**config.mk**
```make
export PLATFORM = asap7
export DESIGN_NAME = branch_predictor_flat
export DESIGN_NICKNAME = d
export VERILOG_FILES = /design/src/rtl/branch_predictor_if.sv /design/src/rtl/branch_predictor.sv /design/src/flat_wrapper.sv
export SDC_FILE = /design/constraint.sdc
export NUM_CORES = 1
export LEC_CHECK = 0
export CORE_MARGIN = 1.2
export CORE_UTILIZATION = 35
export CORNER = WC
export DETAILED_ROUTE_END_ITERATION = 6
export DONT_BUFFER_PORTS = 1
export PLACE_DENSITY = 0.47
export SLEW_MARGIN = 20
export SYNTH_ARGS = -nofsm -noshare
export SYNTH_HDL_FRONTEND = slang
export SYNTH_SLANG_ARGS = --single-unit
```
**constraint.sdc**
```tcl
# times in ps, capacitances in fF
create_clock -name clk_in -period 1180 [get_ports clk_in]
set_clock_uncertainty 5 [all_clocks]
set_input_delay 236 -clock clk_in [delete_from_list [all_inputs] [get_ports clk_in]]
set_output_delay 236 -clock clk_in [all_outputs]
set_load 2 [all_outputs]
```
**src/rtl/branch_predictor_if.sv**
```systemverilog
// Fetch-side lookup and execute-side training signals
// shared by the fetch unit and the next-PC predictor.
interface branch_predictor_if #(
  parameter int BHT_IDX_W = 6
);
  logic [31:0]          pc_in;
  logic [31:0]          inst_in;
  logic [31:0]          next_pc;
  logic                 pred_taken;
  logic                 is_cond_br;
  logic [BHT_IDX_W-1:0] pred_idx;
  logic                 upd_valid;
  logic [BHT_IDX_W-1:0] upd_idx;
  logic                 upd_taken;

  modport master (
    output pc_in,
    output inst_in,
    output upd_valid,
    output upd_idx,
    output upd_taken,
    input  next_pc,
    input  pred_taken,
    input  is_cond_br,
    input  pred_idx
  );

  modport slave (
    input  pc_in,
    input  inst_in,
    input  upd_valid,
    input  upd_idx,
    input  upd_taken,
    output next_pc,
    output pred_taken,
    output is_cond_br,
    output pred_idx
  );
endinterface

```
**src/rtl/branch_predictor.sv**
```systemverilog
// Fetch next-PC predictor: RV32I/RV32C decode plus counter table.
// Define BP_GSHARE_EN to fold global history into the index.
module branch_predictor #(
  parameter int BHT_IDX_W = 6,
  parameter int CNT_W     = 2
) (
  input logic               clk_in,
  input logic               rst_in,
  input logic               rdy_in,
  branch_predictor_if.slave bp
);
  localparam int DEPTH = 1 << BHT_IDX_W;
  localparam logic [CNT_W-1:0] CNT_INIT =
    CNT_W'((1 << (CNT_W - 1)) - 1);
  localparam logic [CNT_W-1:0] CNT_MAX = '1;

  logic [CNT_W-1:0]     cnt_q [DEPTH];
  logic [CNT_W-1:0]     cnt_d;
  logic [CNT_W-1:0]     cnt_cur;
  logic [BHT_IDX_W-1:0] lk_idx;
  logic                 lk_taken;

`ifdef BP_GSHARE_EN
  logic [BHT_IDX_W-1:0] ghr_q;
  logic [BHT_IDX_W-1:0] ghr_d;

  assign lk_idx = bp.pc_in[BHT_IDX_W:1] ^ ghr_q;
  assign ghr_d  = {ghr_q[BHT_IDX_W-2:0], bp.upd_taken};

  always_ff @(posedge clk_in) begin
    if (rst_in) begin
      ghr_q <= '0;
    end else if (rdy_in && bp.upd_valid) begin
      ghr_q <= ghr_d;
    end
  end
`else
  assign lk_idx = bp.pc_in[BHT_IDX_W:1];
`endif

  assign lk_taken    = cnt_q[lk_idx][CNT_W-1];
  assign bp.pred_idx = lk_idx;

  assign cnt_cur = cnt_q[bp.upd_idx];

  always_comb begin
    cnt_d = cnt_cur;
    if (bp.upd_taken) begin
      if (cnt_cur != CNT_MAX) cnt_d = cnt_cur + CNT_W'(1);
    end else begin
      if (cnt_cur != '0) cnt_d = cnt_cur - CNT_W'(1);
    end
  end

  // Reset wins over a same-cycle training strobe.
  always_ff @(posedge clk_in) begin
    if (rst_in) begin
      for (int i = 0; i < DEPTH; i++) begin
        cnt_q[i] <= CNT_INIT;
      end
    end else if (rdy_in && bp.upd_valid) begin
      cnt_q[bp.upd_idx] <= cnt_d;
    end
  end

  logic [31:0] ins;
  logic [2:0]  f3;
  logic        len4;
  logic        is_jal;
  logic        is_br;
  logic        is_cj;
  logic        is_cb;
  logic [31:0] seq_pc;
  logic [31:0] imm_j;
  logic [31:0] imm_b;
  logic [31:0] imm_cj;
  logic [31:0] imm_cb;

  assign ins  = bp.inst_in;
  assign f3   = ins[15:13];
  assign len4 = ins[1:0] == 2'b11;

  assign is_jal = len4 && ins[6:0] == 7'b1101111;
  assign is_br  = len4 && ins[6:0] == 7'b1100011;
  assign is_cj  = ins[1:0] == 2'b01 &&
                  (f3 == 3'b101 || f3 == 3'b001);
  assign is_cb  = ins[1:0] == 2'b01 &&
                  (f3 == 3'b110 || f3 == 3'b111);

  assign seq_pc = bp.pc_in + (len4 ? 32'd4 : 32'd2);

  assign imm_j  = {{11{ins[31]}}, ins[31], ins[19:12],
                   ins[20], ins[30:21], 1'b0};
  assign imm_b  = {{19{ins[31]}}, ins[31], ins[7],
                   ins[30:25], ins[11:8], 1'b0};
  assign imm_cj = {{20{ins[12]}}, ins[12], ins[8],
                   ins[10:9], ins[6], ins[7], ins[2],
                   ins[11], ins[5:3], 1'b0};
  assign imm_cb = {{23{ins[12]}}, ins[12], ins[6:5],
                   ins[2], ins[11:10], ins[4:3], 1'b0};

  always_comb begin
    bp.next_pc    = seq_pc;
    bp.pred_taken = 1'b0;
    bp.is_cond_br = 1'b0;
    unique case (1'b1)
      is_jal: begin
        bp.next_pc    = bp.pc_in + imm_j;
        bp.pred_taken = 1'b1;
      end
      is_cj: begin
        bp.next_pc    = bp.pc_in + imm_cj;
        bp.pred_taken = 1'b1;
      end
      is_br: begin
        bp.is_cond_br = 1'b1;
        bp.pred_taken = lk_taken;
        if (lk_taken) bp.next_pc = bp.pc_in + imm_b;
      end
      is_cb: begin
        bp.is_cond_br = 1'b1;
        bp.pred_taken = lk_taken;
        if (lk_taken) bp.next_pc = bp.pc_in + imm_cb;
      end
      default: ;
    endcase
  end
endmodule

```
**src/flat_wrapper.sv**
```systemverilog
// flat-port wrapper written by rule: the top's interface ports become plain ports
module branch_predictor_flat 
#(
  parameter int BHT_IDX_W = 6,
  parameter int CNT_W     = 2
)
  (clk_in, rst_in, rdy_in, bp_pc_in, bp_inst_in, bp_upd_valid, bp_upd_idx, bp_upd_taken, bp_next_pc, bp_pred_taken, bp_is_cond_br, bp_pred_idx);
  branch_predictor_if #(.BHT_IDX_W(BHT_IDX_W)) bp_i ();
  input logic clk_in;
  input logic rst_in;
  input logic rdy_in;
  input wire logic [$bits(bp_i.pc_in)-1:0] bp_pc_in;
  input wire logic [$bits(bp_i.inst_in)-1:0] bp_inst_in;
  input wire logic [$bits(bp_i.upd_valid)-1:0] bp_upd_valid;
  input wire logic [$bits(bp_i.upd_idx)-1:0] bp_upd_idx;
  input wire logic [$bits(bp_i.upd_taken)-1:0] bp_upd_taken;
  output wire logic [$bits(bp_i.next_pc)-1:0] bp_next_pc;
  output wire logic [$bits(bp_i.pred_taken)-1:0] bp_pred_taken;
  output wire logic [$bits(bp_i.is_cond_br)-1:0] bp_is_cond_br;
  output wire logic [$bits(bp_i.pred_idx)-1:0] bp_pred_idx;
  assign bp_i.pc_in = bp_pc_in;
  assign bp_i.inst_in = bp_inst_in;
  assign bp_i.upd_valid = bp_upd_valid;
  assign bp_i.upd_idx = bp_upd_idx;
  assign bp_i.upd_taken = bp_upd_taken;
  assign bp_next_pc = bp_i.next_pc;
  assign bp_pred_taken = bp_i.pred_taken;
  assign bp_is_cond_br = bp_i.is_cond_br;
  assign bp_pred_idx = bp_i.pred_idx;
  branch_predictor #(.BHT_IDX_W(BHT_IDX_W), .CNT_W(CNT_W)) u_core (.clk_in(clk_in), .rst_in(rst_in), .rdy_in(rdy_in), .bp(bp_i));
endmodule
```
**asap7_excerpts/config.mk**
```make
# From asap7/config.mk (excerpt)
# A value set with ?= is a default, which the design's own settings replace.
export DONT_USE_CELLS          = *x1p*_ASAP7* *xp*_ASAP7*
export DONT_USE_CELLS          += SDF* ICG*
export MIN_ROUTING_LAYER       ?= M2
export MIN_CLK_ROUTING_LAYER   ?= M4
export MAX_ROUTING_LAYER       ?= M7
```
**asap7_excerpts/tech.lef**
```lef
# From asap7/lef/asap7_tech_1x_201209.lef (excerpt)
LAYER M1
  TYPE ROUTING ;
  DIRECTION VERTICAL ;
  PITCH 0.036 ;
  WIDTH 0.018 ;
END M1
LAYER M2
  TYPE ROUTING ;
  DIRECTION HORIZONTAL ;
  WIDTH 0.018 ;
  PITCH 0.045 0.036 ;
END M2
LAYER M3
  TYPE ROUTING ;
  DIRECTION VERTICAL ;
  PITCH 0.036 ;
  WIDTH 0.018 ;
END M3
LAYER M4
  TYPE ROUTING ;
  DIRECTION HORIZONTAL ;
  PITCH 0.048 ;
  WIDTH 0.024 ;
END M4
LAYER M5
  TYPE ROUTING ;
  DIRECTION VERTICAL ;
  PITCH 0.048 ;
  WIDTH 0.024 ;
END M5
LAYER M6
  TYPE ROUTING ;
  DIRECTION HORIZONTAL ;
  PITCH 0.064 ;
  WIDTH 0.032 ;
END M6
LAYER M7
  TYPE ROUTING ;
  DIRECTION VERTICAL ;
  PITCH 0.064 ;
  WIDTH 0.032 ;
  TYPE ROUTING ;
  DIRECTION VERTICAL ;
END M7
# From asap7/lef/asap7sc7p5t_28_R_1x_220121a.lef (excerpt)
SITE asap7sc7p5t
  CLASS CORE ;
  SIZE 0.054 BY 0.270 ;
END asap7sc7p5t
```
**asap7_excerpts/setRC.tcl**
```tcl
# From asap7/setRC.tcl (excerpt)
# kohm/um and fF/um, for estimates until the routed wires are extracted.
set_layer_rc -layer M2 -resistance 4.62311E-02 -capacitance 1.84542E-01
set_layer_rc -layer M3 -resistance 3.63251E-02 -capacitance 1.53955E-01
set_layer_rc -layer M4 -resistance 2.03083E-02 -capacitance 1.89434E-01
set_layer_rc -layer M5 -resistance 1.93005E-02 -capacitance 1.71593E-01
set_layer_rc -layer M6 -resistance 1.18619E-02 -capacitance 1.76146E-01
set_layer_rc -layer M7 -resistance 1.25311E-02 -capacitance 1.47030E-01
set_wire_rc -signal -resistance 3.23151E-02 -capacitance 1.73323E-01
set_wire_rc -clock -resistance 5.13971E-02 -capacitance 1.44549E-01
```
**asap7_excerpts/cells.lib**
```liberty
/* Excerpt of the cell library that the flow read, with its values unchanged. It holds, for a
   selection of cell families, the type with the most instances after synthesis of the first run.
   Some cells of the worst setup path after synthesis of the first run are included. Delay tables
   are given for some arcs of that path, cut to the rows and columns near its slews and loads. Where
   several tables fit an arc's edges, the slowest sets its delay; tables that set no delay on this
   path are left out. Units and nominal conditions, the same in each file, are given once.
   Everything else is left out. */
/* asap7/lib/NLDM/asap7sc7p5t_AO_RVT_SS_nldm_211120.lib.gz */
library (asap7sc7p5t_AO_RVT_SS_nldm_211120) {
  delay_model : table_lookup;
  capacitive_load_unit (1,ff);
  leakage_power_unit : "1pW";
  time_unit : "1ps";
  voltage_unit : "1V";
  nom_temperature : 100;
  nom_voltage : 0.63;
  operating_conditions (PVT_0P63V_100C) {
    process : 1;
    temperature : 100;
    voltage : 0.63;
  }
  lu_table_template (delay_template_7x7_x1) {
    variable_1 : input_net_transition;
    variable_2 : total_output_net_capacitance;
  }
  cell (AO21x1_ASAP7_75t_R) {
    area : 0.08748;
    leakage_power () {
      value : 1595.57;
    }
    pin (Y) {
      direction : output;
      function : "(A1 * A2) + (B)";
      max_capacitance : 46.08;
    }
    pin (A1) {
      direction : input;
      capacitance : 0.514506;
    }
    pin (A2) {
      direction : input;
      capacitance : 0.528252;
    }
    pin (B) {
      direction : input;
      capacitance : 0.529141;
    }
  }
  cell (AO32x1_ASAP7_75t_R) {
    area : 0.11664;
    pin (Y) {
      direction : output;
      function : "(A1 * A2 * A3) + (B1 * B2)";
      max_capacitance : 46.08;
      timing () {
        related_pin : "B1";
        timing_sense : positive_unate;
        timing_type : combinational;
        when : "(A1 * A2 * !A3 * B2)";
        cell_fall (delay_template_7x7_x1) {
          index_1 ("10, 20");
          index_2 ("0.72, 1.44");
          values ( \
            "43.5939, 48.8593", \
            "46.2675, 51.5442" \
          );
        }
      }
    }
    pin (A1) {
      direction : input;
      capacitance : 0.466978;
    }
    pin (A2) {
      direction : input;
      capacitance : 0.382854;
    }
    pin (A3) {
      direction : input;
      capacitance : 0.431154;
    }
    pin (B1) {
      direction : input;
      capacitance : 0.415392;
    }
    pin (B2) {
      direction : input;
      capacitance : 0.373094;
    }
  }
}
/* asap7/lib/NLDM/asap7sc7p5t_INVBUF_RVT_SS_nldm_220122.lib.gz */
library (asap7sc7p5t_INVBUF_RVT_SS_nldm_211120) {
  lu_table_template (delay_template_7x7_x1) {
    variable_1 : input_net_transition;
    variable_2 : total_output_net_capacitance;
  }
  cell (BUFx2_ASAP7_75t_R) {
    area : 0.0729;
    leakage_power () {
      value : 1885.9;
    }
    pin (Y) {
      direction : output;
      function : "A";
      max_capacitance : 92.16;
    }
    pin (A) {
      direction : input;
      capacitance : 0.5065;
    }
  }
  cell (BUFx3_ASAP7_75t_R) {
    area : 0.08748;
    pin (Y) {
      direction : output;
      function : "A";
      max_capacitance : 92.16;
      timing () {
        related_pin : "A";
        timing_sense : positive_unate;
        timing_type : combinational;
        cell_rise (delay_template_7x7_x1) {
          index_1 ("20, 40");
          index_2 ("1.44, 2.88, 5.76, 11.52");
          values ( \
            "27.1431, 30.8771, 37.5719, 50.2205", \
            "33.8486, 37.6256, 44.2903, 56.9299" \
          );
        }
      }
    }
    pin (A) {
      direction : input;
      capacitance : 0.587707;
    }
  }
  cell (BUFx6f_ASAP7_75t_R) {
    area : 0.1458;
    pin (Y) {
      direction : output;
      function : "A";
      max_capacitance : 184.32;
      timing () {
        related_pin : "A";
        timing_sense : positive_unate;
        timing_type : combinational;
        cell_rise (delay_template_7x7_x1) {
          index_1 ("5, 10");
          index_2 ("2.88, 5.76");
          values ( \
            "20.5335, 24.3213", \
            "22.4354, 26.2877" \
          );
        }
      }
    }
    pin (A) {
      direction : input;
      capacitance : 1.11924;
    }
  }
  cell (INVx1_ASAP7_75t_R) {
    area : 0.04374;
    leakage_power () {
      value : 707.158;
    }
    pin (Y) {
      direction : output;
      function : "!A";
      max_capacitance : 46.08;
    }
    pin (A) {
      direction : input;
      capacitance : 0.578766;
    }
  }
}
/* asap7/lib/NLDM/asap7sc7p5t_OA_RVT_SS_nldm_211120.lib.gz */
library (asap7sc7p5t_OA_RVT_SS_nldm_211120) {
  cell (OA21x2_ASAP7_75t_R) {
    area : 0.10206;
    leakage_power () {
      value : 2495.68;
    }
    pin (Y) {
      direction : output;
      function : "(A1 * B) + (A2 * B)";
      max_capacitance : 92.16;
    }
    pin (A1) {
      direction : input;
      capacitance : 0.513005;
    }
    pin (A2) {
      direction : input;
      capacitance : 0.542924;
    }
    pin (B) {
      direction : input;
      capacitance : 0.531608;
    }
  }
}
/* asap7/lib/NLDM/asap7sc7p5t_SIMPLE_RVT_SS_nldm_211120.lib.gz */
library (asap7sc7p5t_SIMPLE_RVT_SS_nldm_211120) {
  lu_table_template (delay_template_7x7_x1) {
    variable_1 : input_net_transition;
    variable_2 : total_output_net_capacitance;
  }
  cell (AND3x1_ASAP7_75t_R) {
    area : 0.08748;
    pin (Y) {
      direction : output;
      function : "(A * B * C)";
      max_capacitance : 46.08;
      timing () {
        related_pin : "C";
        timing_sense : positive_unate;
        timing_type : combinational;
        cell_rise (delay_template_7x7_x1) {
          index_1 ("20, 40, 80");
          index_2 ("0.72, 1.44, 2.88");
          values ( \
            "37.4584, 43.3285, 53.571", \
            "41.2338, 47.1267, 57.3482", \
            "47.3412, 53.3992, 63.8947" \
          );
        }
      }
    }
    pin (A) {
      direction : input;
      capacitance : 0.548668;
    }
    pin (B) {
      direction : input;
      capacitance : 0.511133;
    }
    pin (C) {
      direction : input;
      capacitance : 0.510343;
    }
  }
  cell (AND4x1_ASAP7_75t_R) {
    area : 0.10206;
    pin (Y) {
      direction : output;
      function : "(A * B * C * D)";
      max_capacitance : 46.08;
      timing () {
        related_pin : "D";
        timing_sense : positive_unate;
        timing_type : combinational;
        cell_rise (delay_template_7x7_x1) {
          index_1 ("40, 80");
          index_2 ("0.72, 1.44, 2.88");
          values ( \
            "49.7909, 56.275, 67.2258", \
            "55.1889, 61.8948, 73.0476" \
          );
        }
      }
    }
    pin (A) {
      direction : input;
      capacitance : 0.553061;
    }
    pin (B) {
      direction : input;
      capacitance : 0.510941;
    }
    pin (C) {
      direction : input;
      capacitance : 0.507309;
    }
    pin (D) {
      direction : input;
      capacitance : 0.526481;
    }
  }
  cell (OR4x1_ASAP7_75t_R) {
    area : 0.10206;
    pin (Y) {
      direction : output;
      function : "(A) + (B) + (C) + (D)";
      max_capacitance : 46.08;
      timing () {
        related_pin : "D";
        timing_sense : positive_unate;
        timing_type : combinational;
        cell_fall (delay_template_7x7_x1) {
          index_1 ("5, 10, 20, 40");
          index_2 ("0.72, 1.44, 2.88");
          values ( \
            "56.8821, 63.1783, 73.3117", \
            "57.9101, 64.2198, 74.318", \
            "59.705, 66.0229, 76.118", \
            "62.8918, 69.2171, 79.3043" \
          );
        }
      }
    }
    pin (A) {
      direction : input;
      capacitance : 0.553988;
    }
    pin (B) {
      direction : input;
      capacitance : 0.50988;
    }
    pin (C) {
      direction : input;
      capacitance : 0.505853;
    }
    pin (D) {
      direction : input;
      capacitance : 0.524946;
    }
  }
  cell (XOR2x2_ASAP7_75t_R) {
    area : 0.16038;
    pin (Y) {
      direction : output;
      function : "(A * !B) + (!A * B)";
      max_capacitance : 92.16;
      timing () {
        related_pin : "B";
        timing_sense : negative_unate;
        timing_type : combinational;
        when : "A";
        cell_fall (delay_template_7x7_x1) {
          index_1 ("20, 40");
          index_2 ("1.44, 2.88, 5.76");
          values ( \
            "43.2562, 47.7853, 55.5513", \
            "47.7712, 52.3028, 60.0589" \
          );
        }
      }
    }
    pin (A) {
      direction : input;
      capacitance : 0.847255;
    }
    pin (B) {
      direction : input;
      capacitance : 0.901156;
    }
  }
}
```
Yosys cells after proc, flatten, opt, wreduce, memory -nomap -nowiden
Memories as Yosys holds them, arrays and structs flattened.
Cells that the tools add are included.
{"block": "classes", "eq_ne": 9, "reduce_logical": 11, "n_mux": 17, "addsub": 7}
{"op": "$add A32 B32 Y32", "count": 5}
{"op": "$pmux W32 S4", "count": 1}
{"op": "$mux W32", "count": 2}
{"op": "$eq A7 B7 Y1 const B", "count": 2}
{"op": "$eq A3 B3 Y1 const B", "count": 3}
{"op": "$mux W2", "count": 4}
{"op": "$mux W1", "count": 7}
{"op": "$mux W6", "count": 1}
{"op": "$reduce_or A2 Y1", "count": 3}
{"op": "$logic_and A1 B1 Y1", "count": 5}
{"op": "$eq A3 B1 Y1 const B", "count": 1}
{"op": "$mux W3", "count": 1}
{"op": "$add A2 B1 Y2 const B", "count": 1}
{"op": "$eq A2 B1 Y1 const B", "count": 1}
{"op": "$eq A2 B2 Y1 const B", "count": 1}
{"op": "$logic_or A1 B1 Y1", "count": 2}
{"op": "$ne A2 B2 Y1 const B", "count": 1}
{"op": "$pmux W1 S2", "count": 1}
{"op": "$reduce_bool A2 Y1", "count": 1}
{"op": "$sub A2 B1 Y2 const B", "count": 1}
{"block": "word_totals", "mem_count": 1, "ram_bits": 128, "reg_bits": 0, "output_inout_bits": 40, "wordCells": 45}
{"name": "u_core.cnt_q", "words": 64, "width": 2, "read_ports": 2, "rd_ports_with_merged_regs": 0, "wr": 64, "line": "branch_predictor.sv:17", "source": "logic [CNT_W-1:0] cnt_q [DEPTH];"}

Logic depth before layout (Yosys ltp)
Gate-level depths: netlist of the first run.
{"block": "depth", "word_depth": 6, "mapped_depth": 15}

Least setup slack after synthesis of the first run
No wires, ideal clock.
{"block": "synth_timing", "path_kind": "in2out", "startpoint": "in bp_inst_in[0]", "endpoint": "out bp_next_pc[29]", "path_buffers": 2, "arrival_time_ps": 861.1, "setup_slack_ps": 77.9, "stages": 13, "cell_sequence": "BUFx6f > AO21x1 > AND3x1 > AND3x1 > AND4x1 > AND4x1 > BUFx3 > AND5x1 > AND3x1 > XOR2x2 > AO32x1 > OR4x1 > AO21x2"}
{"block": "synth_between", "elab_chain_len": 5, "word_cells_on_any_way": 13, "cone_classes": "add/sub (1); eq/ne (4); mux (4); reduce/logical (4)"}
{"element": "start: declaration", "line": "flat_wrapper.sv:13", "source": "input wire logic [$bits(bp_i.inst_in)-1:0] bp_inst_in;"}
{"element": "$eq A2 B2 Y1", "line": "branch_predictor.sv:81", "source": "assign len4 = ins[1:0] == 2'b11;"}
{"element": "$mux W3", "line": "branch_predictor.sv:90", "source": "assign seq_pc = bp.pc_in + (len4 ? 32'd4 : 32'd2);"}
{"element": "$add A32 B32 Y32", "line": "branch_predictor.sv:90"}
{"element": "$mux W32 (on tied branches)", "line": "branch_predictor.sv:123, branch_predictor.sv:118"}
{"element": "$pmux W32 S4 *", "line": "branch_predictor.sv:106", "source": "unique case (1'b1)"}
{"element": "end: declaration", "line": "flat_wrapper.sv:17", "source": "output wire logic [$bits(bp_i.next_pc)-1:0] bp_next_pc;"}
Mark *: on every way between the ends. The rest lies on a longest branch, timed or not.

Final worst setup path of the first run
{"block": "layout_timing", "startpoint": "in bp_inst_in[1]", "endpoint": "out bp_next_pc[25]"}
The elaborated chain is that of the path after synthesis.

Use of the excerpt's cells after synthesis of the first run
{"cell": "OA21x2", "count": 189, "total_area_um2": 19.289}
{"cell": "BUFx2", "count": 177, "total_area_um2": 12.903}
{"cell": "INVx1", "count": 148, "total_area_um2": 6.474}
{"cell": "AO21x1", "count": 142, "total_area_um2": 12.422}
{"cell": "AND3x1", "count": 81, "total_area_um2": 7.086}
{"cell": "XOR2x2", "count": 74, "total_area_um2": 11.868}
{"cell": "AO32x1", "count": 45, "total_area_um2": 5.249}
{"cell": "OR4x1", "count": 41, "total_area_um2": 4.184}
{"cell": "AND4x1", "count": 34, "total_area_um2": 3.470}
{"cell": "BUFx3", "count": 5, "total_area_um2": 0.437}
{"cell": "BUFx6f", "count": 2, "total_area_um2": 0.292}
{"cell": "types not in the excerpt (31)", "count": 955, "total_area_um2": 138.364}
{"cell": "total", "count": 1893, "total_area_um2": 222.039}

Slew, load and delay along the worst setup path after synthesis of the first run
No wires, ideal clock.
{"block": "synth_launch", "path_kind": "in2out", "input_arrival_ps": 236.0}
{"cell": "BUFx6f", "pins": "A->Y", "edge_in_out": "rise->rise", "in_slew_ps": 0.0, "fanout": 10, "load_cap_fF": 5.03, "cell_delay_ps": 21.4}
{"cell": "AO21x1", "pins": "A1->Y", "edge_in_out": "rise->rise", "in_slew_ps": 18.2, "fanout": 3, "load_cap_fF": 1.90, "cell_delay_ps": 36.0}
{"cell": "AND3x1", "pins": "C->Y", "edge_in_out": "rise->rise", "in_slew_ps": 33.4, "fanout": 3, "load_cap_fF": 1.86, "cell_delay_ps": 48.9}
{"cell": "AND3x1", "pins": "C->Y", "edge_in_out": "rise->rise", "in_slew_ps": 35.8, "fanout": 4, "load_cap_fF": 2.37, "cell_delay_ps": 52.9}
{"cell": "AND4x1", "pins": "C->Y", "edge_in_out": "rise->rise", "in_slew_ps": 43.0, "fanout": 6, "load_cap_fF": 3.39, "cell_delay_ps": 71.3}
{"cell": "AND4x1", "pins": "D->Y", "edge_in_out": "rise->rise", "in_slew_ps": 59.5, "fanout": 1, "load_cap_fF": 0.59, "cell_delay_ps": 51.2}
{"cell": "BUFx3", "pins": "A->Y", "edge_in_out": "rise->rise", "in_slew_ps": 21.8, "fanout": 8, "load_cap_fF": 4.87, "cell_delay_ps": 36.1}
{"cell": "AND5x1", "pins": "D->Y", "edge_in_out": "rise->rise", "in_slew_ps": 29.4, "fanout": 4, "load_cap_fF": 2.81, "cell_delay_ps": 76.7}
{"cell": "AND3x1", "pins": "C->Y", "edge_in_out": "rise->rise", "in_slew_ps": 54.1, "fanout": 1, "load_cap_fF": 0.90, "cell_delay_ps": 44.9}
{"cell": "XOR2x2", "pins": "B->Y", "edge_in_out": "rise->fall", "in_slew_ps": 23.6, "fanout": 1, "load_cap_fF": 0.42, "cell_delay_ps": 40.8}
{"cell": "AO32x1", "pins": "B1->Y", "edge_in_out": "fall->fall", "in_slew_ps": 13.7, "fanout": 1, "load_cap_fF": 0.52, "cell_delay_ps": 43.2}
{"cell": "OR4x1", "pins": "D->Y", "edge_in_out": "fall->fall", "in_slew_ps": 16.8, "fanout": 1, "load_cap_fF": 0.53, "cell_delay_ps": 57.5}
{"cell": "AO21x2", "pins": "B->Y", "edge_in_out": "fall->fall", "in_slew_ps": 20.4, "fanout": 1, "load_cap_fF": 2.00, "cell_delay_ps": 44.3}
{"block": "synth_capture", "arrival_time_ps": 861.1, "required_ps": 939.0, "setup_slack_ps": 77.9}

==> flow_summary.ini, run 1 <==
[status]
run_status = complete, no violations

[timing]
fmax_mhz = 891
worst_slew_pin_slew_ps = 240
setup_viol = 0
finalCritPeriodShare = 0.952
hold_viol = 0
setup-tns-final_ps = 0
post-route-min-period_ps = 1123
drv_slew = 0
maxSlewHeadroom = 0.249
rsz0062_at_grt = no

[power_and_ir_drop]
p_per_area_mw_per_mm2 = 1580
combPwrFrac = 0.312
switching_share = 0.273
p_seq_frac = 0.289
p_int_uw = 257
ir_worst_vdd_v = 0.000941
pwr-share-clk = 0.399
switchingPower_uw = 97.4
power_uw = 357
leakagePower_nw = 2730

[floorplanning]
io_pins = 115
die_x_um = 27.6
die_h_um = 27.6
fp.dieArea_sq_um = 761
fp-row-count = 92
initial_core_util = 0.356
core_sq_um = 624

[setup_path]
cp-endpoint = bp_next_pc[25]
cp-startpoint = bp_inst_in[1]
path_cells = INVx1, AND4x1, BUFx2, OA211x2, AO221x1, MAJx2, MAJx2, OR4x1, AO21x1, AO32x1, XNOR2x1, AO222x2
crit_arrival_ps = 882
cpMostUsedCell = MAJx2
crit_buf_inv = 2
setup.worst_path.start_class = primary input
cp_slowest_cell = AND4x1
critical_path_depth = 12
cp_top_family = compound AO/OA/AOI/OAI gates
cpPeakStageDelay_ps = 84
timing.rr.start = u_core.cnt_q[8][1]
rrSetupSlack_ps = 562
rr_worst_depth = 8
r2r_end = u_core.cnt_q[18][1]
endpoint_kind = output pin
timing.setup.critical_path_class = in2out
required_ps = 939
critPathMaxFanout = 15

[clocking]
cts_tree = built
cts.htree.levels = 4
clk_latency_ps = 116
cts_max_path_buffers = 2
cts_made_buffers = 17
clkSlewWorstSetupHoldPaths_ps = 17
cts_resized = 0
clockRootBuffer = BUFx8
clock_sink_count = 128
cts_hold_buf = 0
cts_setup_buffers = 0

[logic_synthesis]
synth.distinct_cells = 42
syn_area_per_cell_sq_um = 0.117
synthCells = 1893
synth.yosys.seq_area_share = 0.168
syn_nets = 1970
ys_seq_elements = 128
syn_area_sq_um = 222
yosys_warnings = 1

[place]
gp_congestion = 0.602
place_inst = 1978
dpl.hpwl_um = 4900
dpl_cell_area_sq_um = 218
port_buffers = 0

[final_layout]
final_cell_mix = 189 x OA21x2, 147 x INVx1, 140 x AO21x1, 128 x NAND2x1, 128 x DFFHQNx1
largest_reg_flops = 128
syn_to_final_growth_pct = 1.66
drive_above_1_share = 0.390
fill_cells = 3047
regArea_sq_um = 37.3
final_common_cell = OA21x2
max_flop_register = u_core.cnt_q
multiInputGateArea_sq_um = 165
final_nets = 1845
final_util = 0.362
insertedDiodeCount = 0
finalInstanceArea_sq_um = 226
largestRegisters = u_core.cnt_q (128)
stdcell_count = 2009

[routing]
ant_nets = 0
dr.pass1.iters = 4
wl_um = 6830
drtIter0Drc = 407
routed-via-count = 17992
drc_errors = 0
wire_per_inst_um = 3.40
via_per_inst = 8.96

[global_routing]
grt_overflow_total = 0
grt_first_pass_wirelength_um = 9730
grt_usage = 0.103
grt_pass1_vias = 15473
grt_max_degree = 79

[run]
drv_cap = 0

[worst_hold_path]
hold_path.class = reg2reg
-- layout make-up --
type	count	share of cell area
clock buffers	27	0.0307
clock inverters	2	0.000646
repair buffers	40	0.0152
well taps	231	0.0298
flip-flops and latches	128	0.165
inverters	149	0.0291
multi-input cells	1432	0.729
-- tightest hold or removal path: cells and delay by family, from the launching register on --
| kind | cells | cell delay [ps] |
|---|---|---|
| AOI/OAI and AO/OA | 1 | 25 |
| DFF | 1 | 81 |
| and+or+nand+nor | 1 | 16 |
-- through the flow --
stage               hold slack [ps]  setup WS (ps)
finish                         96.7           57.2
global route                   98.2           40.1
CTS                            97.1           58.8
detailed placement             96.5           59.9
global placement               95.3           65.9
floorplan                      93.4           77.9
-- synthesized netlist by cell type --
| library cell | number | share of area |
|---|---|---|
| NAND2x1 | 128 | 0.050 |
| AO211x2 | 10 | 0.011 |
| OR3x1 | 53 | 0.021 |
| AND4x1 | 34 | 0.016 |
| OA21x2 | 189 | 0.087 |
| OA33x2 | 3 | 0.0020 |
| AOI21x1 | 7 | 0.0037 |
| DFFHQNx1 | 128 | 0.17 |
| XNOR2x1 | 3 | 0.0024 |
| OAI22x1 | 55 | 0.036 |
| AO221x1 | 15 | 0.0098 |
| AO222x2 | 20 | 0.016 |
| MAJx2 | 33 | 0.020 |
| AO31x2 | 3 | 0.0032 |
| NAND3x1 | 42 | 0.030 |
| BUFx6f | 2 | 0.0013 |
| OR4x1 | 41 | 0.019 |
| AND5x1 | 21 | 0.011 |
| OA22x2 | 3 | 0.0020 |
| NOR2x1 | 26 | 0.010 |
| BUFx3 | 5 | 0.0020 |
| AO22x1 | 51 | 0.030 |
| AO21x1 | 142 | 0.056 |
| NOR3x1 | 2 | 0.0014 |
| FAx1 | 2 | 0.0018 |
| AOI211x1 | 3 | 0.0024 |
| OAI21x1 | 47 | 0.025 |
| INVx1 | 148 | 0.029 |
| AO21x2 | 1 | 0.00046 |
| OA211x2 | 50 | 0.026 |
| OR2x2 | 25 | 0.0098 |
| OA31x2 | 2 | 0.0020 |
| BUFx2 | 177 | 0.058 |
| XNOR2x2 | 117 | 0.085 |
| AOI22x1 | 3 | 0.0020 |
| INVx2 | 1 | 0.00026 |
| XOR2x2 | 74 | 0.053 |
| AO32x1 | 45 | 0.024 |
| AND3x1 | 81 | 0.032 |
| OR5x1 | 10 | 0.0053 |
| AND2x2 | 90 | 0.035 |
| OA222x2 | 1 | 0.00079 |
-- logic make-up (layout without fill, tap and decap cells) --
family / count (synthesis) / after routing / synth area share
and+or+nand+nor: 553 / 553 / 0.241
buffers and inverters: 333 / 218 / 0.0908
DFF: 128 / 128 / 0.168
adders and majority gates: 35 / 35 / 0.0213
xor gates and xnor gates: 194 / 194 / 0.140
AOI/OAI and AO/OA: 650 / 650 / 0.338
-- routing by layer --
layer / part of all wire / vias to the layer above / global-route usage / wire length, um
M7: 0 / - / 0 / 0
M6: 0 / 0 / 0 / 0
M5: 0.025 / 0 / 0.0192 / 172
M4: 0.081 / 126 / 0.0269 / 552
M3: 0.51 / 943 / 0.222 / 3470
M2: 0.39 / 10351 / 0.230 / 2640
M1: - / 6572 / - / -
-- how the worst min path moves through the flow --
stage | from | cells after the start | to
detailed placement | u_core.cnt_q[61][0] | 2 | u_core.cnt_q[61][0]
global placement | u_core.cnt_q[61][0] | 2 | u_core.cnt_q[61][0]
floorplan | u_core.cnt_q[27][0] | 2 | u_core.cnt_q[27][0]
finish | u_core.cnt_q[59][0] | 2 | u_core.cnt_q[59][0]
global route | u_core.cnt_q[44][0] | 2 | u_core.cnt_q[44][0]
CTS | u_core.cnt_q[36][0] | 2 | u_core.cnt_q[36][0]
-- power groups by stage --
| stage | registers, mW | logic, mW | clock network (mW) |
|---|---|---|---|
| 2_1_floorplan | 0.106 | 0.110 | 0 |
| 3_3_place_gp | 0.106 | 0.111 | 0 |
| 3_5_place_dp | 0.106 | 0.111 | 0 |
| 4_1_cts | 0.103 | 0.111 | 0.144 |
| 5_1_grt | 0.103 | 0.116 | 0.147 |
| 6_report | 0.103 | 0.111 | 0.142 |
Power figures use the tool's default switching activity.
==> inputs of run 2 (changes only) <==
- clock period: 1180 -> 1230 ps (I/O delays scaled with it)
==> flow_summary.ini, run 2 (synthesized netlist as in run 1, its figures left out) <==
[clocking]
cts_max_path_buffers = 2
cts_made_buffers = 17
clkSlewWorstSetupHoldPaths_ps = 18
cts_hold_buf = 0
cts.htree.levels = 4
clk_latency_ps = 113
cts_tree = built
cts_setup_buffers = 0
clockRootBuffer = BUFx8
cts_resized = 0
clock_sink_count = 128

[timing]
hold_viol = 0
finalCritPeriodShare = 0.940
setup-tns-final_ps = 0
rsz0062_at_grt = no
worst_slew_pin_slew_ps = 222
maxSlewHeadroom = 0.306
setup_viol = 0
fmax_mhz = 865
post-route-min-period_ps = 1156
drv_slew = 0

[setup_path]
cpPeakStageDelay_ps = 94
cp_slowest_cell = AND4x1
endpoint_kind = output pin
required_ps = 979
cp_top_family = simple AND/OR/NAND/NOR gates
timing.setup.critical_path_class = in2out
critPathMaxFanout = 26
crit_buf_inv = 0
crit_arrival_ps = 905
setup.worst_path.start_class = primary input
cpMostUsedCell = AND3x1
path_cells = AO21x1, AND3x1, AND3x1, AND4x1, AND4x1, AND5x1, AND3x1, XOR2x2, AO32x1, OR4x1, AO21x2

[routing]
wl_m2_um = 2690
wire_per_inst_um = 3.42
routed-via-count = 18055
drc_errors = 0
wl_m4_um = 537
drtIter0Drc = 360
ant_nets = 0
wl_um = 6840
dr.pass1.iters = 4
wl_m3_um = 3410
via_per_inst = 9.02

[floorplanning]
initial_core_util = 0.356
fp.dieArea_sq_um = 761
core_sq_um = 624
fp-row-count = 92
io_pins = 115
die_h_um = 27.6
die_x_um = 27.6

[final_layout]
final_cell_mix = 189 x OA21x2, 147 x INVx1, 140 x AO21x1, 128 x NAND2x1, 128 x DFFHQNx1
largest_reg_flops = 128
multiInputGateArea_sq_um = 165
stdcell_count = 2002
drive_above_1_share = 0.388
final_nets = 1835
finalInstanceArea_sq_um = 226
syn_to_final_growth_pct = 1.67
max_flop_register = u_core.cnt_q
fill_cells = 3086
final_util = 0.362
insertedDiodeCount = 0
regArea_sq_um = 37.3
final_common_cell = OA21x2
largestRegisters = u_core.cnt_q (128)

[global_routing]
grt_usage = 0.103
grt_pass1_vias = 15608
grt_max_degree = 79
grt_first_pass_wirelength_um = 9740
grt_overflow_total = 0

[status]
run_status = complete, no violations

[place]
gp_congestion = 0.596
place_inst = 1970
dpl_cell_area_sq_um = 218
dpl.hpwl_um = 4850
port_buffers = 0

[power_and_ir_drop]
ir_worst_vdd_v = 0.00129
p_per_area_mw_per_mm2 = 1570
power_uw = 356
leakagePower_nw = 2740

[worst_hold_path]
hold_path.class = reg2reg

[run]
drv_cap = 0
run 2: cell types whose count changed in the layout (fill, tap and decap cells not counted), sizes merged:
cell / previous run / this run
INV: 151 / 153
BUF: 67 / 58
run 2: area by class of cell:
type	count	share of cell area
multi-input cells	1432	0.729
well taps	231	0.0298
clock inverters	4	0.00129
clock buffers	28	0.0340
flip-flops and latches	128	0.165
repair buffers	30	0.0114
inverters	149	0.0291
run 2: per-layer routing:
| metal | global-route usage | share of wire | up-vias |
|---|---|---|---|
| M6 | 0 | 0 | 0 |
| M7 | 0 | 0 | - |
| M5 | 0.0227 | 0.030 | 0 |
| M4 | 0.0216 | 0.078 | 123 |
| M3 | 0.216 | 0.50 | 1002 |
| M2 | 0.239 | 0.39 | 10376 |
| M1 | - | - | 6554 |
run 2: path summary, 6_finish.rpt:
check                       from  cells past startpoint  slack [ps]             endpoint
min reg2reg  u_core.cnt_q[53][0]                      2          97  u_core.cnt_q[53][0]
max reg2reg  u_core.cnt_q[20][0]                      9         592  u_core.cnt_q[12][0]
max                  bp_pc_in[1]                     11          74       bp_next_pc[29]
min          u_core.cnt_q[53][0]                      2          97  u_core.cnt_q[53][0]
run 2: worst reg2reg max path: cells and delay by family (launching register included):
kind | cells | stage delay [ps]
AO/OA/AOI/OAI | 3 | 180
buffers and inverters | 3 | 136
AND/OR/NAND/NOR | 2 | 131
adder cells (fa/ha/maj) | 1 | 90
flip-flops | 1 | 72
run 2: power breakdown:
part	switching, mW	internal, mW	total, mW
Combinational	0.0487	0.0552	0.106
Sequential	0.000354	0.0981	0.0989
Clock	0.0460	0.104	0.151
run 2: metrics by stage:
stage                     worst slack (ps)  hold slack [ps]
final                                 73.8             96.5
after detailed placement              84.0             96.3
after CTS                             82.1             96.8
after global routing                  62.1             99.1
after global placement                89.1             95.6
after floorplan                        108             93.4
==> inputs of run 3 (changes only) <==
- PLACE_DENSITY: 0.47 -> 0.63
- SLEW_MARGIN: 20 -> 5
==> flow_summary.ini, run 3 (synthesized netlist as in run 1, its figures left out) <==
[power_and_ir_drop]
leakagePower_nw = 2740
ir_worst_vdd_v = 0.000936
p_per_area_mw_per_mm2 = 1550
power_uw = 349

[place]
gp_congestion = 0.612
dpl.hpwl_um = 4620
port_buffers = 0

[timing]
post-route-min-period_ps = 1162
setup_viol = 0
finalCritPeriodShare = 0.945
maxSlewHeadroom = 0.226
hold_viol = 0
setup-tns-final_ps = 0
fmax_mhz = 861
worst_slew_pin_slew_ps = 248
drv_slew = 0
rsz0062_at_grt = no

[setup_path]
crit_arrival_ps = 911
timing.setup.critical_path_class = in2out
required_ps = 979
critPathMaxFanout = 78
setup.worst_path.start_class = primary input
endpoint_kind = output pin

[floorplanning]
core_sq_um = 624
fp.dieArea_sq_um = 761
die_h_um = 27.6
io_pins = 115
die_x_um = 27.6
initial_core_util = 0.356
fp-row-count = 92

[final_layout]
largest_reg_flops = 128
insertedDiodeCount = 0
final_nets = 1836
syn_to_final_growth_pct = 1.58
final_cell_mix = 189 x OA21x2, 147 x INVx1, 141 x AO21x1, 128 x NAND2x1, 128 x DFFHQNx1
final_util = 0.362
max_flop_register = u_core.cnt_q
largestRegisters = u_core.cnt_q (128)
final_common_cell = OA21x2
drive_above_1_share = 0.387

[routing]
via_per_inst = 9.11
ant_nets = 0
wire_per_inst_um = 3.21
dr.pass1.iters = 4
drtIter0Drc = 488
routed-via-count = 18238
drc_errors = 0
wl_um = 6420

[clocking]
cts_tree = built
cts.htree.levels = 4
cts_max_path_buffers = 2
cts_made_buffers = 17
cts_hold_buf = 0
clk_latency_ps = 116
clock_sink_count = 128
cts_resized = 0
clkSlewWorstSetupHoldPaths_ps = 18
clockRootBuffer = BUFx8
cts_setup_buffers = 0

[global_routing]
grt_first_pass_wirelength_um = 9260
grt_pass1_vias = 15539
grt_max_degree = 79
grt_overflow_total = 0
grt_usage = 0.0965

[worst_hold_path]
hold_path.class = reg2reg

[status]
run_status = complete, no violations

[run]
drv_cap = 0
[run 3: layout make-up]
class                           instances  area [sq um]
Timing Repair Buffer                   31          2.74
Inverter                              149          6.58
Clock inverter                          5         0.394
Sequential cell                       128          37.3
Clock buffer                           26          7.22
Fill cell                            2857           398
Tap cell                              231          6.74
Multi-Input combinational cell       1432           165
[run 3: power by group]
part	internal, mW	leakage [nW]	switching, mW
clock	0.0988	162	0.0452
sequential	0.0981	374	0.000351
combinational	0.0557	2200	0.0479
[run 3: path summary, 6_finish.rpt]
| kind | start | endpoint | slack (ps) | cells after the start |
|---|---|---|---|---|
| worst min register to register | u_core.cnt_q[27][0] | u_core.cnt_q[27][0] | 98 | 2 |
| worst max-delay path | bp_pc_in[2] | bp_next_pc[25] | 68 | 12 |
| worst max register to register | u_core.cnt_q[21][0] | u_core.cnt_q[2][0] | 554 | 9 |
| worst min-delay path | u_core.cnt_q[27][0] | u_core.cnt_q[27][0] | 98 | 2 |
[run 3: critical path, stage by stage]
cell and delay, ps:
FAx1 79, INVx1 37, MAJx2 50, MAJx2 52
AO21x1 52, AO21x1 60, OR3x1 54, AOI22x1 34
OA21x2 43, XNOR2x2 51, AO22x1 39, AO222x2 71
[run 3: per-stage QoR]
stage	instance area, sq um	std cells	hold slack [ps]	setup slack (ps)
after floorplan	222	1893	93.4	108
after global placement	217	1969	95.3	91.7
after detailed placement	217	1969	96.4	85.8
after CTS	225	2000	97.5	84.3
after global routing	226	2002	98.4	55.4
final	226	2002	97.5	68.1
[run 3: per-layer routing]
metal	track usage	routed length (um)	part of all wire
M2	0.213	2190	0.34
M7	0	0	0
M6	0.0000806	0	0
M4	0.0281	803	0.13
M5	0.0235	230	0.036
M3	0.202	3200	0.50
